File: src/rtl/bp_pkg.sv
// Shared branch-predictor types for the jump history table resolve path.
// Entry and resolve records are packed so they can live directly in flops and memories.
package bp_pkg;

    typedef logic [31:0] addr_t;

    typedef struct packed {
        addr_t pc;
        logic  hit;
        addr_t pred_pc;
    } jq_entry_t;

    typedef struct packed {
        logic  mispred;
        addr_t pc;
        addr_t dest;
    } jq_resolve_t;

    localparam int JQ_DEPTH_DEFAULT = 8;

    // Counters stick at all-ones rather than wrapping back to zero.
    function automatic logic [31:0] sat_inc(input logic [31:0] v);
        return (v == 32'hFFFF_FFFF) ? v : v + 32'd1;
    endfunction

endpackage

File: src/rtl/jq_fifo.sv
// Circular buffer of in-flight jump predictions with extra-MSB pointers for full/empty.
// Clear has priority over push and pop; a pop on an empty buffer leaves the pointers alone.
module jq_fifo
    import bp_pkg::*;
#(
    parameter int DEPTH    = JQ_DEPTH_DEFAULT,
    parameter int PTR_BITS = $clog2(DEPTH)
) (
    input  logic      clk,
    input  logic      resetn,
    input  logic      push,
    input  logic      pop,
    input  logic      clear,
    input  jq_entry_t push_data,
    output jq_entry_t head_data,
    output logic      full,
    output logic      empty
);

    localparam logic [PTR_BITS:0] PTR_ONE = {{PTR_BITS{1'b0}}, 1'b1};

    logic [PTR_BITS:0] wr_ptr_q, wr_ptr_d;
    logic [PTR_BITS:0] rd_ptr_q, rd_ptr_d;
    jq_entry_t         mem_q [DEPTH];
    logic              do_push;
    logic              do_pop;

    assign empty = (wr_ptr_q == rd_ptr_q);
    assign full  = (wr_ptr_q[PTR_BITS] != rd_ptr_q[PTR_BITS]) &&
                   (wr_ptr_q[PTR_BITS-1:0] == rd_ptr_q[PTR_BITS-1:0]);

    assign do_pop    = pop & ~empty;
    assign do_push   = push & (~full | do_pop) & ~clear;
    assign head_data = mem_q[rd_ptr_q[PTR_BITS-1:0]];

    always_comb begin
        wr_ptr_d = wr_ptr_q;
        rd_ptr_d = rd_ptr_q;
        if (clear) begin
            wr_ptr_d = '0;
            rd_ptr_d = '0;
        end else begin
            if (do_push) begin
                wr_ptr_d = wr_ptr_q + PTR_ONE;
            end
            if (do_pop) begin
                rd_ptr_d = rd_ptr_q + PTR_ONE;
            end
        end
    end

    always_ff @(posedge clk or negedge resetn) begin
        if (!resetn) begin
            wr_ptr_q <= '0;
            rd_ptr_q <= '0;
        end else begin
            wr_ptr_q <= wr_ptr_d;
            rd_ptr_q <= rd_ptr_d;
        end
    end

    // Payload storage needs no reset: the pointers alone define which slots are live.
    always_ff @(posedge clk) begin
        if (do_push) begin
            mem_q[wr_ptr_q[PTR_BITS-1:0]] <= push_data;
        end
    end

endmodule

File: src/rtl/jht_resolve_queue.sv
// Resolve queue for jump history table predictions: checks F1 predictions at EXE, redirects and trains the table.
// Define JHT_RESOLVE_STATS_EN to add saturating stat_resolved / stat_mispred counters.
module jht_resolve_queue
    import bp_pkg::*;
#(
    parameter int DEPTH = JQ_DEPTH_DEFAULT
) (
    input  logic        clk,
    input  logic        resetn,
    input  logic        f1_valid,
    output logic        f1_ready,
    input  logic [31:0] f1_pc,
    input  logic        f1_hit,
    input  logic [31:0] f1_pred_pc,
    input  logic        exe_valid,
    input  logic [31:0] exe_pc,
    input  logic [31:0] exe_dest,
    input  logic        flush,
    output logic        redirect_valid,
    output logic [31:0] redirect_pc,
    output logic        upd_write,
    output logic [31:0] upd_pc,
    output logic [31:0] upd_dest
`ifdef JHT_RESOLVE_STATS_EN
    ,
    output logic [31:0] stat_resolved,
    output logic [31:0] stat_mispred
`endif
);

    localparam int PTR_BITS = $clog2(DEPTH);

    jq_entry_t   head;
    jq_entry_t   push_data;
    logic        fifo_full;
    logic        fifo_empty;
    logic        head_match;
    logic        mispred;
    logic        fifo_push;
    logic        fifo_pop;
    logic        fifo_clear;

    jq_resolve_t res_q, res_d;
    logic        upd_write_q, upd_write_d;
    addr_t       redirect_pc_q, redirect_pc_d;

    assign head_match = ~fifo_empty && (head.pc == exe_pc);
    assign mispred    = ~head_match || ~head.hit || (head.pred_pc != exe_dest);

    // A correctly predicted pop frees a slot this cycle, so F1 may push even when full.
    assign f1_ready   = ~fifo_full | (exe_valid & ~mispred);

    // Mispredict wipes everything younger than the jump, including a same-cycle wrong-path push.
    assign fifo_clear = flush | (exe_valid & mispred);
    assign fifo_pop   = exe_valid;
    assign fifo_push  = f1_valid & f1_ready & ~fifo_clear;

    assign push_data.pc      = f1_pc;
    assign push_data.hit     = f1_hit;
    assign push_data.pred_pc = f1_pred_pc;

    jq_fifo #(
        .DEPTH    (DEPTH),
        .PTR_BITS (PTR_BITS)
    ) u_fifo (
        .clk       (clk),
        .resetn    (resetn),
        .push      (fifo_push),
        .pop       (fifo_pop),
        .clear     (fifo_clear),
        .push_data (push_data),
        .head_data (head),
        .full      (fifo_full),
        .empty     (fifo_empty)
    );

    always_comb begin
        res_d         = res_q;
        res_d.mispred = 1'b0;
        upd_write_d   = exe_valid;
        redirect_pc_d = redirect_pc_q;
        if (exe_valid) begin
            res_d.pc      = exe_pc;
            res_d.dest    = exe_dest;
            res_d.mispred = mispred;
            if (mispred) begin
                redirect_pc_d = exe_dest;
            end
        end
    end

    always_ff @(posedge clk or negedge resetn) begin
        if (!resetn) begin
            res_q         <= '0;
            upd_write_q   <= 1'b0;
            redirect_pc_q <= '0;
        end else begin
            res_q         <= res_d;
            upd_write_q   <= upd_write_d;
            redirect_pc_q <= redirect_pc_d;
        end
    end

    assign upd_write      = upd_write_q;
    assign upd_pc         = res_q.pc;
    assign upd_dest       = res_q.dest;
    assign redirect_valid = res_q.mispred;
    assign redirect_pc    = redirect_pc_q;

`ifdef JHT_RESOLVE_STATS_EN
    logic [31:0] stat_resolved_q, stat_resolved_d;
    logic [31:0] stat_mispred_q, stat_mispred_d;

    always_comb begin
        stat_resolved_d = stat_resolved_q;
        stat_mispred_d  = stat_mispred_q;
        if (exe_valid) begin
            stat_resolved_d = sat_inc(stat_resolved_q);
            if (mispred) begin
                stat_mispred_d = sat_inc(stat_mispred_q);
            end
        end
    end

    always_ff @(posedge clk or negedge resetn) begin
        if (!resetn) begin
            stat_resolved_q <= '0;
            stat_mispred_q  <= '0;
        end else begin
            stat_resolved_q <= stat_resolved_d;
            stat_mispred_q  <= stat_mispred_d;
        end
    end

    assign stat_resolved = stat_resolved_q;
    assign stat_mispred  = stat_mispred_q;
`endif

endmodule

File: config.mk
export PLATFORM = ihp-sg13g2
export DESIGN_NAME = jht_resolve_queue
export DESIGN_NICKNAME = d
export VERILOG_FILES = /design/src/rtl/bp_pkg.sv /design/src/rtl/jq_fifo.sv /design/src/rtl/jht_resolve_queue.sv
export SDC_FILE = /design/constraint.sdc
export NUM_CORES = 1
export LEC_CHECK = 0
export ABC_AREA = 1
export BUFFER_PORTS_ARGS = -buffer_cell sg13g2_buf_2
export CAP_MARGIN = 20
export CORE_MARGIN = 20
export CORE_UTILIZATION = 60
export DETAILED_ROUTE_END_ITERATION = 6
export GPL_TIMING_DRIVEN = 0
export PLACE_DENSITY_LB_ADDON = 0.15
export SLEW_MARGIN = 10
export SYNTH_ARGS = -nofsm -noshare
export SYNTH_HDL_FRONTEND = slang
export SYNTH_SLANG_ARGS = --single-unit
File: constraint.sdc
create_clock -name clk -period 3.3 [get_ports clk]
set_input_delay 0.66 -clock clk [delete_from_list [all_inputs] [get_ports clk]]
set_output_delay 0.66 -clock clk [all_outputs]
set_load 0.05 [all_outputs]
==> metrics, run 1 <==
status=finished, violations left; failing checks=max-fanout violations, negative setup slack; R2R Path Start=u_fifo.rd_ptr_q[0]; die height=355 µm; CORE AREA=97500 µm²; Reg2Reg Setup Slack=-80 ps; Worst Setup Slack, final=-83.0 ps; DRT iter0 DRCs=3558; clock-pin slew on the worst setup and hold paths=30 ps; RSZ-0062 raised after global routing=true; Post-DRT Antenna Nets=0; htree depth=4; slew at the pin closest to its max-slew limit=647 ps; hold wc startpoint=u_fifo.mem_q[1][34]; Worst Path Arrival=3600 ps; vias in the first global route=29700; Synth Flop Type=dfrbpq_1; final setup fails=241; Register-to-Register Path Depth=30; routed length per instance=41.7 µm; Max Slew Vio Count=0; kind of start point of the critical path=register; DP HPWL=157000 µm; Clock Sinks=626; hold_buf cts=0; VDD IR max=11.8 mV; Yosys Warn Count=1; commonest non-fill, non-tap cell in the layout=nand2_1; gr ovfl total=0; DP Area=66800 µm²; first-pass GRT wire length=273000 µm; post-synthesis sequential area ratio=51.5%; CTS tree=done; slowest cell delay on critical path=240 ps; most used cell, CP=nand2_2; TritonRoute pass-1 iters=5; share of cells above drive strength 1=18.4%; Final #Nets=5052; maxcap violations=0; Worst path slowest cell=dfrbpq_2; worst-skew pair later-pin latency=350 ps; hold crit path type=register to register; cell area after layout=74600 µm²; reg2reg end=u_fifo.mem_q[1][15]; relative slew slack=74.2%; largest net degree at the start of global routing=17; Final Skew=13.6 ps; commonest cells after routing, fill and taps aside=971 x nand2_1, 624 x dfrbpq_1, 520 x tiehi; critical path class=register to register; synthesized area=59500 µm²; Setup crit end kind=register; Tap Count=0; Clock Tree Buf Depth=3; DRC Markers=0; Unique masters post-synth=33; detailed-route wire length=205000 µm; CTS root buf=buf_16; WHS Path Cells=2; RD Place Congestion=0.549; WP data required=3520 ps; FMAX=0.296 GHz; IO Pins=233; total CTS buffers=96; Vias=32400; final hold violation count=0; initial core utilization=61.1%; DIE AREA=126000 µm²; CP max FO=8; port bufs=167; Static Leak=2020 nW; Layout area overhead=25.3%; Worst Hold End=u_fifo.mem_q[1][34]; minimum clock period=3380 ps; pre-CTS setup slack=-2040 ps; Tcrit/Tclk final=103%; initial antenna violation count=0; via/cell ratio=6.58; GRT Overall Usage=20.2%; max-fanout violation count=1; die width=355 µm; row count=82; Avg Synthesized Cell Area=15.7 µm²; synthesized flop and latch total=626; Power per Cell Area=260 nW/µm²; n_diodes=0; Synth Instances=3803
-- state kept, by name, summed over array words and instances (netlist names) --
name / count
u_fifo.wr_ptr_q: 4
u_fifo.rd_ptr_q: 4
u_fifo.mem_q: 520
upd_dest: 32
upd_write: 1
upd_pc: 32
redirect_valid: 1
redirect_pc: 32
-- what timing repair did --
| action | CTS | global route |
|---|---|---|
| pin swaps | 29 | 57 |
| endpoints found under the setup margin | 562 | 511 |
| resized for setup | 315 | 182 |
| cloned | 0 | 0 |
| setup buffers | 26 | 37 |
-- area by class of cell --
cell class | instances | area [µm²]
multi-input combinational | 2629 | 23000
timing repair buffer | 503 | 6210
sequential | 626 | 30700
inverter | 202 | 1140
tie | 520 | 3770
fill | 4040 | 22800
buffer | 340 | 5390
clock buffer | 98 | 4450
-- critical path: cells and delay by family, from the launching register on --
family	cells	cell delay, ps
buffers and inverters	12	1200
and+or+nand+nor	18	1810
DFF	1	240
-- Yosys cell counts, types with 77 or more instances --
library cell	count	share of area [%]
nor2_1	149	1.8
dfrbpq_1	626	52
nand2b_1	173	2.6
nand4_1	130	2.4
nand3_1	387	5.9
inv_1	197	1.8
o21ai_1	262	4.0
nand2_2	154	2.8
buf_1	132	1.6
a21oi_1	198	3.0
nand2_1	1024	12
buf_8	77	3.1
-- where the power goes --
group          internal (mW)  switching, mW
logic                  0.564           1.09
registers               10.8          0.193
clock network           4.31           2.39
-- stage by stage --
step                      hold WS, ps  setup TNS [ps]  std cells  power, mW  utilization, %
after floorplan                   263               0       4322       12.0               -
after global placement            272           -1500       4489       12.5            66.5
after detailed placement          276         -739240       4765       12.6            68.6
after CTS                         284               0       4888       19.2            75.1
after global routing              293          -16300       4918       19.7            76.6
final                             282           -7980       4918       19.4            76.6
-- kinds of logic after synthesis --
family          after synthesis  synth area share (%)
simple gates               2107                  29.5
flops                       626                  51.5
buf+inv                     547                  10.4
compound gates              472                  7.29
xor+xnor                     26                 0.634
mux                          24                 0.731
other cells                   1                0.0122
-- routing by layer --
layer	wire, µm	part of all wire, %	track usage [%]
Metal2	79200	39	42.5
Metal3	92100	45	33.7
Metal5	5460	2.7	1.15
Metal4	28100	14	4.74
-- worst max-delay path by stage --
stage	from	to
after floorplan	u_fifo.rd_ptr_q[0]	u_fifo.mem_q[5][42]
after global placement	u_fifo.rd_ptr_q[1]	u_fifo.mem_q[1][3]
after detailed placement	u_fifo.rd_ptr_q[0]	u_fifo.mem_q[5][60]
after CTS	u_fifo.rd_ptr_q[0]	f1_ready
after global routing	u_fifo.rd_ptr_q[0]	u_fifo.mem_q[5][51]
final	u_fifo.rd_ptr_q[0]	u_fifo.mem_q[1][15]
Note: power is estimated with default switching activity, not from simulation.
==> run 2: changes to the inputs <==
--- a/config.mk
+++ b/config.mk
@@ -12,7 +12,7 @@
 export CORE_UTILIZATION = 60
 export DETAILED_ROUTE_END_ITERATION = 6
 export GPL_TIMING_DRIVEN = 0
-export PLACE_DENSITY_LB_ADDON = 0.15
+export PLACE_DENSITY = 0.82
 export SLEW_MARGIN = 10
 export SYNTH_ARGS = -nofsm -noshare
 export SYNTH_HDL_FRONTEND = slang
==> constraint.sdc (replaced) <==
create_clock -name clk -period 4.4 [get_ports clk]
set_input_delay 0.88 -clock clk [delete_from_list [all_inputs] [get_ports clk]]
set_output_delay 0.88 -clock clk [all_outputs]
set_load 0.05 [all_outputs]
==> run 2 against run 1 <==
Against the previous run:
- the flow finishes with violations (max-fanout violations)
- maximum frequency fell by 22%
- register-to-register slack improved by 160 ps
- sequential power fell by 25%
- routed wire length fell by 2.9%
- critical path depth fell by 2
- largest cell class unchanged
- non-clock buffer count fell by 55
- final cell count fell by 1.1%
- largest power group unchanged
- clock skew barely moved
- die area did not move
- count of clock-buffer cells in the layout did not move
==> metrics, run 2 (synthesis gave the netlist of run 1 again) <==
status=finished, violations left; failing checks=max-fanout violations; gr ovfl total=0 (unchanged); reg2reg end=u_fifo.mem_q[1][15]; Clock Sinks=626 (unchanged); maxcap violations=0 (unchanged); Worst path slowest cell=buf_1; initial antenna violation count=0 (unchanged); combinational power share=8.1% (-0.4 points); slew at the pin closest to its max-slew limit=581 ps (-66.0 ps); DIE AREA=126000 µm² (unchanged); Tcrit/Tclk final=98.2% (-4.3 points); routed length per instance=40.9 µm (-1.8%); GRT Overall Usage=19.9% (-0.32 points); Power per Cell Area=203 nW/µm² (-22%); Reg2Reg Setup Slack=80 ps (+160 ps); die height=355 µm (unchanged); hold wc startpoint=u_fifo.mem_q[1][35]; cell area after layout=71400 µm² (-4.4%); CP max FO=8 (unchanged); max FFs per register=520 (unchanged); Clock Tree Buf Depth=3 (unchanged); commonest non-fill, non-tap cell in the layout=nand2_1; worst-skew pair later-pin latency=350 ps (about the same); Static Leak=2110 nW (+4.6%); Net Sw Frac=18.8% (-0.12 points); htree depth=4 (unchanged); DRT iter0 DRCs=3315 (-6.8%); Int Power=11.8 mW (-25%); Metal2 Wirelength=73800 µm (-6.8%); post-CTS setup repair buffer count=0 (-100%); first-pass GRT wire length=268000 µm (-1.7%); DP Area=66800 µm² (about the same); final setup fails=0 (-100%); commonest cells after routing, fill and taps aside=1024 x nand2_1, 626 x dfrbpq_1, 520 x tiehi; Flop pwr share=57.1% (+0.2 points); kind of start point of the critical path=register; clock share of power=34.8% (+0.2 points); Worst Path Arrival=4540 ps (+940 ps); detailed-route wire length=199000 µm (-2.9%); vias in the first global route=29600 (-0.29%); Metal3 wire len=91700 µm (-0.37%); largest net degree at the start of global routing=17 (unchanged); IO Pins=233 (unchanged); most used cell, CP=nand3_1; port bufs=167 (unchanged); Worst Setup Slack, final=79.6 ps (+163 ps); share of cells above drive strength 1=14.1% (-4.2 points); RSZ-0062 raised after global routing=false; DRC Markers=0 (unchanged); CTS tree=done; FMAX=0.231 GHz (-22%); uppermost routed layer=Metal5; die width=355 µm (unchanged); hold crit path type=register to register; clock-pin slew on the worst setup and hold paths=30 ps (about the same); via/cell ratio=6.54 (-0.61%); relative slew slack=76.8% (+2.6 points); CORE AREA=97500 µm² (unchanged); VDD IR max=13.5 mV (+14%); WP data required=4620 ps (+1100 ps); initial core utilization=61.1% (unchanged); Worst Hold End=u_fifo.mem_q[1][35]; R2R Path Start=u_fifo.rd_ptr_q[1]; Register-to-Register Path Depth=28 (-6.7%); pre-CTS setup slack=-686 ps (+1350 ps); Layout area overhead=19.8%; Max Slew Vio Count=0 (unchanged); total CTS buffers=96 (unchanged); critical path class=register to register; WHS Path Cells=2 (unchanged); slowest cell delay on critical path=440 ps (+200 ps); Final #Nets=4997 (-1.1%); net switching power=2.72 mW (-26%); Vias=31800 (-1.7%); Tap Count=0 (unchanged); minimum clock period=4320 ps (+937 ps); Post-DRT Antenna Nets=0 (unchanged); Metal4 wire len=28800 µm (+2.5%); final hold violation count=0 (unchanged); TritonRoute pass-1 iters=5 (unchanged); DP HPWL=156000 µm (-0.43%); row count=82 (unchanged); CTS root buf=buf_16; max-fanout violation count=1 (unchanged); Setup crit end kind=register; RD Place Congestion=0.573 (+4.2%); Final Skew=14.0 ps (+0.399 ps)
run 2: changes by cell type in the layout (fill, tap and decap cells not counted), sizes merged:
| cell | delta |
|---|---|
| antennanp | +1 |
| buf | -55 |
run 2: power groups by stage:
stage	sequential, mW	clock [mW]	combinational [mW]
4_1_cts	8.27	4.96	1.13
3_5_place_dp	8.33	0	1.13
6_report	8.27	5.03	1.17
2_1_floorplan	8.41	0	0.600
3_3_place_gp	8.32	0	1.07
5_1_grt	8.29	5.17	1.25
run 2: worst max-delay path by stage:
stage | startpoint | endpoint | slack [ps] | cells after the start
after floorplan | exe_dest[18] | f1_ready | 1960 | 10
after global placement | exe_dest[2] | f1_ready | 1150 | 12
after detailed placement | u_fifo.rd_ptr_q[0] | u_fifo.mem_q[1][4] | -690 | 28
after CTS | u_fifo.rd_ptr_q[0] | u_fifo.mem_q[4][36] | 5 | 30
after global routing | u_fifo.rd_ptr_q[0] | u_fifo.mem_q[1][15] | 6 | 30
final | u_fifo.rd_ptr_q[1] | u_fifo.mem_q[1][15] | 80 | 28
run 2: worst max-delay path: cells and delay by family, from the launching register on:
kind	cells	cell delay, ps
xor+xnor	1	230
buf+inv	12	2010
flops	1	180
simple gates	15	1800
run 2: repair_timing:
item                                    CTS  global route
cloned                                    0             0
hold buffers                              0             0
endpoints found under the setup margin  196           441
resized for setup                        18            17
run 2: stage by stage:
| stage | util, % | setup TNS, ps | total power, mW | hold WS [ps] | instances |
|---|---|---|---|---|---|
| 2_1_floorplan | - | 0 | 9.01 | 263 | 4322 |
| 3_3_place_gp | 66.5 | 0 | 9.39 | 272 | 4489 |
| 3_5_place_dp | 68.6 | -72060 | 9.45 | 275 | 4764 |
| 4_1_cts | 73.2 | 0 | 14.4 | 283 | 4862 |
| 5_1_grt | 73.2 | 0 | 14.7 | 293 | 4863 |
| 6_report | 73.2 | 0 | 14.5 | 282 | 4864 |
run 2: final cells by class:
cell class	instances	area, µm²
Antenna cell	1	5.44
Buffer	345	5030
Clock buffer	98	4450
Fill cell	4401	26100
Inverter	202	1130
Multi-Input combinational cell	2629	22700
Sequential cell	626	30700
Tie cell	520	3770
Timing Repair Buffer	443	3590
run 2: routing by layer:
metal | vias to the layer above | GRT usage [%]
Metal4 | 262 | 5.22
Metal3 | 2531 | 33.6
Metal2 | 14600 | 40.7
Metal1 | 14400 | -
Metal5 | - | 1.08
==> run 3: changes to the inputs <==
--- a/config.mk
+++ b/config.mk
@@ -9,10 +9,9 @@
 export BUFFER_PORTS_ARGS = -buffer_cell sg13g2_buf_2
 export CAP_MARGIN = 20
 export CORE_MARGIN = 20
-export CORE_UTILIZATION = 60
+export CORE_UTILIZATION = 40
 export DETAILED_ROUTE_END_ITERATION = 6
 export GPL_TIMING_DRIVEN = 0
-export PLACE_DENSITY = 0.82
 export SLEW_MARGIN = 10
 export SYNTH_ARGS = -nofsm -noshare
 export SYNTH_HDL_FRONTEND = slang
==> run 3 against run 2 <==
Against the previous run:
- the flow still finishes with violations (max-fanout violations)
- worst setup slack worse by 13 ps
- global-route usage fell by 5.2 points
- hold slack hardly changed
- non-clock buffer count up 2
- sequential power is essentially flat
- sequential share of layout area is 0.056 points lower
- cell area grew 0.13%
- core utilization down 25 points
- first-iteration DRC count down 7.9%
- combinational power hardly changed
- register-to-register slack hardly changed
==> metrics, run 3 (synthesis gave the netlist of run 1 again) <==
hold_ws=282 ps (-0.113 ps); R2R Path Start=u_fifo.rd_ptr_q[1]; via/cell ratio=6.37 (-2.6%); Worst Path Arrival=4550 ps (about the same); die width=426 µm (+20%); IO Pins=233 (unchanged); max-fanout violation count=1 (unchanged); CP max FO=8 (unchanged); gr ovfl total=0 (unchanged); final hold violation count=0 (unchanged); pre-CTS setup slack=-999 ps (-313 ps); relative slew slack=76.7% (-0.17 points); Worst Hold End=u_fifo.mem_q[4][7]; largest net degree at the start of global routing=17 (unchanged); Vias=31000 (-2.6%); row count=101 (+23%); reg2reg end=u_fifo.mem_q[4][60]; final setup fails=0 (unchanged); RD Place Congestion=0.563 (-1.6%); slew at the pin closest to its max-slew limit=585 ps (+4.23 ps); n_diodes=0 (-1); clock-pin slew on the worst setup and hold paths=30 ps (about the same); status=finished, violations left; first-pass GRT wire length=281000 µm (+4.8%); die height=426 µm (+20%); Tcrit/Tclk final=98.5% (+0.29 points); commonest non-fill, non-tap cell in the layout=nand2_1; Max Slew Vio Count=0 (unchanged); FMAX=0.231 GHz (-0.30%); CORE AREA=147000 µm² (+51%); Metal2 Wirelength=86700 µm (+17%); maxcap violations=0 (unchanged); Clock Tree Buf Depth=3 (unchanged); routed length per instance=43.6 µm (+6.7%); max FFs per register=520 (unchanged); initial core utilization=40.5% (-21 points); hold wc startpoint=u_fifo.mem_q[4][7]; port bufs=167 (unchanged); WHS Path Cells=2 (unchanged); TritonRoute pass-1 iters=5 (unchanged); most used cell, CP=buf_8; Setup crit end kind=register; Register-to-Register Path Depth=28 (unchanged); failing checks=max-fanout violations; detailed-route wire length=212000 µm (+6.7%); critical path class=register to register; htree depth=4 (unchanged); initial antenna violation count=2 (+2); Reg2Reg Setup Slack=70 ps (about the same); worst-skew pair later-pin latency=350 ps (about the same); Tap Count=0 (unchanged); Power per Cell Area=203 nW/µm² (about the same); slowest cell delay on critical path=470 ps (+30 ps); DRT iter0 DRCs=3054 (-7.9%); kind of start point of the critical path=register; commonest cells after routing, fill and taps aside=1022 x nand2_1, 626 x dfrbpq_1, 520 x tiehi; Clock Sinks=626 (unchanged); VDD IR max=17.7 mV (+32%); Pwr Total=14.5 mW (+0.16%); Final #Nets=4999 (+0.040%); hold_buf cts=0 (unchanged); hold crit path type=register to register; CTS root buf=buf_16; DP Area=66800 µm² (about the same); GRT Overall Usage=14.7% (-5.2 points); DRC Markers=0 (unchanged); CTS tree=done; Metal3 wire len=99900 µm (+8.9%); total CTS buffers=96 (unchanged); vias in the first global route=29400 (-0.70%); Worst path slowest cell=buf_1; Static Leak=5120 nW (+140%); DIE AREA=181000 µm² (+44%); Layout area overhead=20.0%; Post-DRT Antenna Nets=0 (unchanged); Final Skew=17.8 ps (+3.79 ps); Worst Setup Slack, final=66.7 ps (-12.9 ps); DP HPWL=169000 µm (+8.4%); final core utilization=48.6% (-25 points); Metal4 wire len=21600 µm (-25%); share of cells above drive strength 1=14.5% (+0.38 points); RSZ-0062 raised after global routing=false; WP data required=4620 ps (about the same); cell area after layout=71500 µm² (+0.13%); minimum clock period=4330 ps (+12.9 ps)
==> run 3: cell count changes in the layout (fill, tap and decap cells not counted) <==
cell | previous run | this run
antennanp | 1 | 0
buf_1 | 377 | 362
buf_2 | 239 | 251
buf_4 | 78 | 81
buf_8 | 77 | 79
nand2_1 | 1024 | 1022
nand2_2 | 154 | 156
==> run 3: report_power, final <==
part / switching, mW / total [mW] / internal (mW)
Combinational: 0.793 / 1.19 / 0.393
Clock: 1.81 / 5.05 / 3.24
Sequential: 0.139 / 8.27 / 8.13
Total: 2.74 / 14.5 / 11.8
==> run 3: final cells by class <==
type / instances / area (µm²)
plain buffers: 345 / 5030
flip-flops and latches: 626 / 30700
repair buffers: 445 / 3680
inverters: 202 / 1130
multi-input cells: 2629 / 22700
clock buffers: 98 / 4450
tie cells: 520 / 3770
fillers: 8666 / 75700
==> run 3: worst max-delay path by stage <==
| stage | start | endpoint | slack, ps | depth (start not counted) |
|---|---|---|---|---|
| floorplan | exe_dest[18] | f1_ready | 1960 | 10 |
| global placement | u_fifo.rd_ptr_q[2] | u_fifo.mem_q[1][1] | 880 | 22 |
| detailed placement | u_fifo.rd_ptr_q[0] | u_fifo.mem_q[1][4] | -1000 | 29 |
| CTS | u_fifo.rd_ptr_q[0] | u_fifo.mem_q[4][60] | 20 | 28 |
| global route | u_fifo.rd_ptr_q[0] | u_fifo.mem_q[5][61] | 1 | 31 |
| finish | u_fifo.rd_ptr_q[1] | u_fifo.mem_q[4][60] | 70 | 28 |
==> run 3: stage by stage <==
step | setup TNS [ps] | cells
2_1_floorplan | 0 | 4322
3_3_place_gp | 0 | 4489
3_5_place_dp | -158500 | 4766
4_1_cts | 0 | 4864
5_1_grt | 0 | 4865
6_report | 0 | 4865
==> run 3: timing repair <==
item,4_1_cts,5_1_grt
setup buffers,0,1
endpoints found under the setup margin,496,163
pin swaps,0,1
gates resized for setup,35,23
==> run 3: critical path, delay by kind of cell, from the launching register on <==
kind | cells | cell delay (ps)
AO/OA/AOI/OAI | 2 | 270
buffers and inverters | 12 | 2090
flip-flops | 1 | 190
AND/OR/NAND/NOR | 14 | 1660
==> run 3: routing by layer <==
layer	track usage [%]	part of all wire, %
Metal2	31.0	41
Metal4	2.33	10
Metal5	0.732	1.9
Metal3	25.4	47
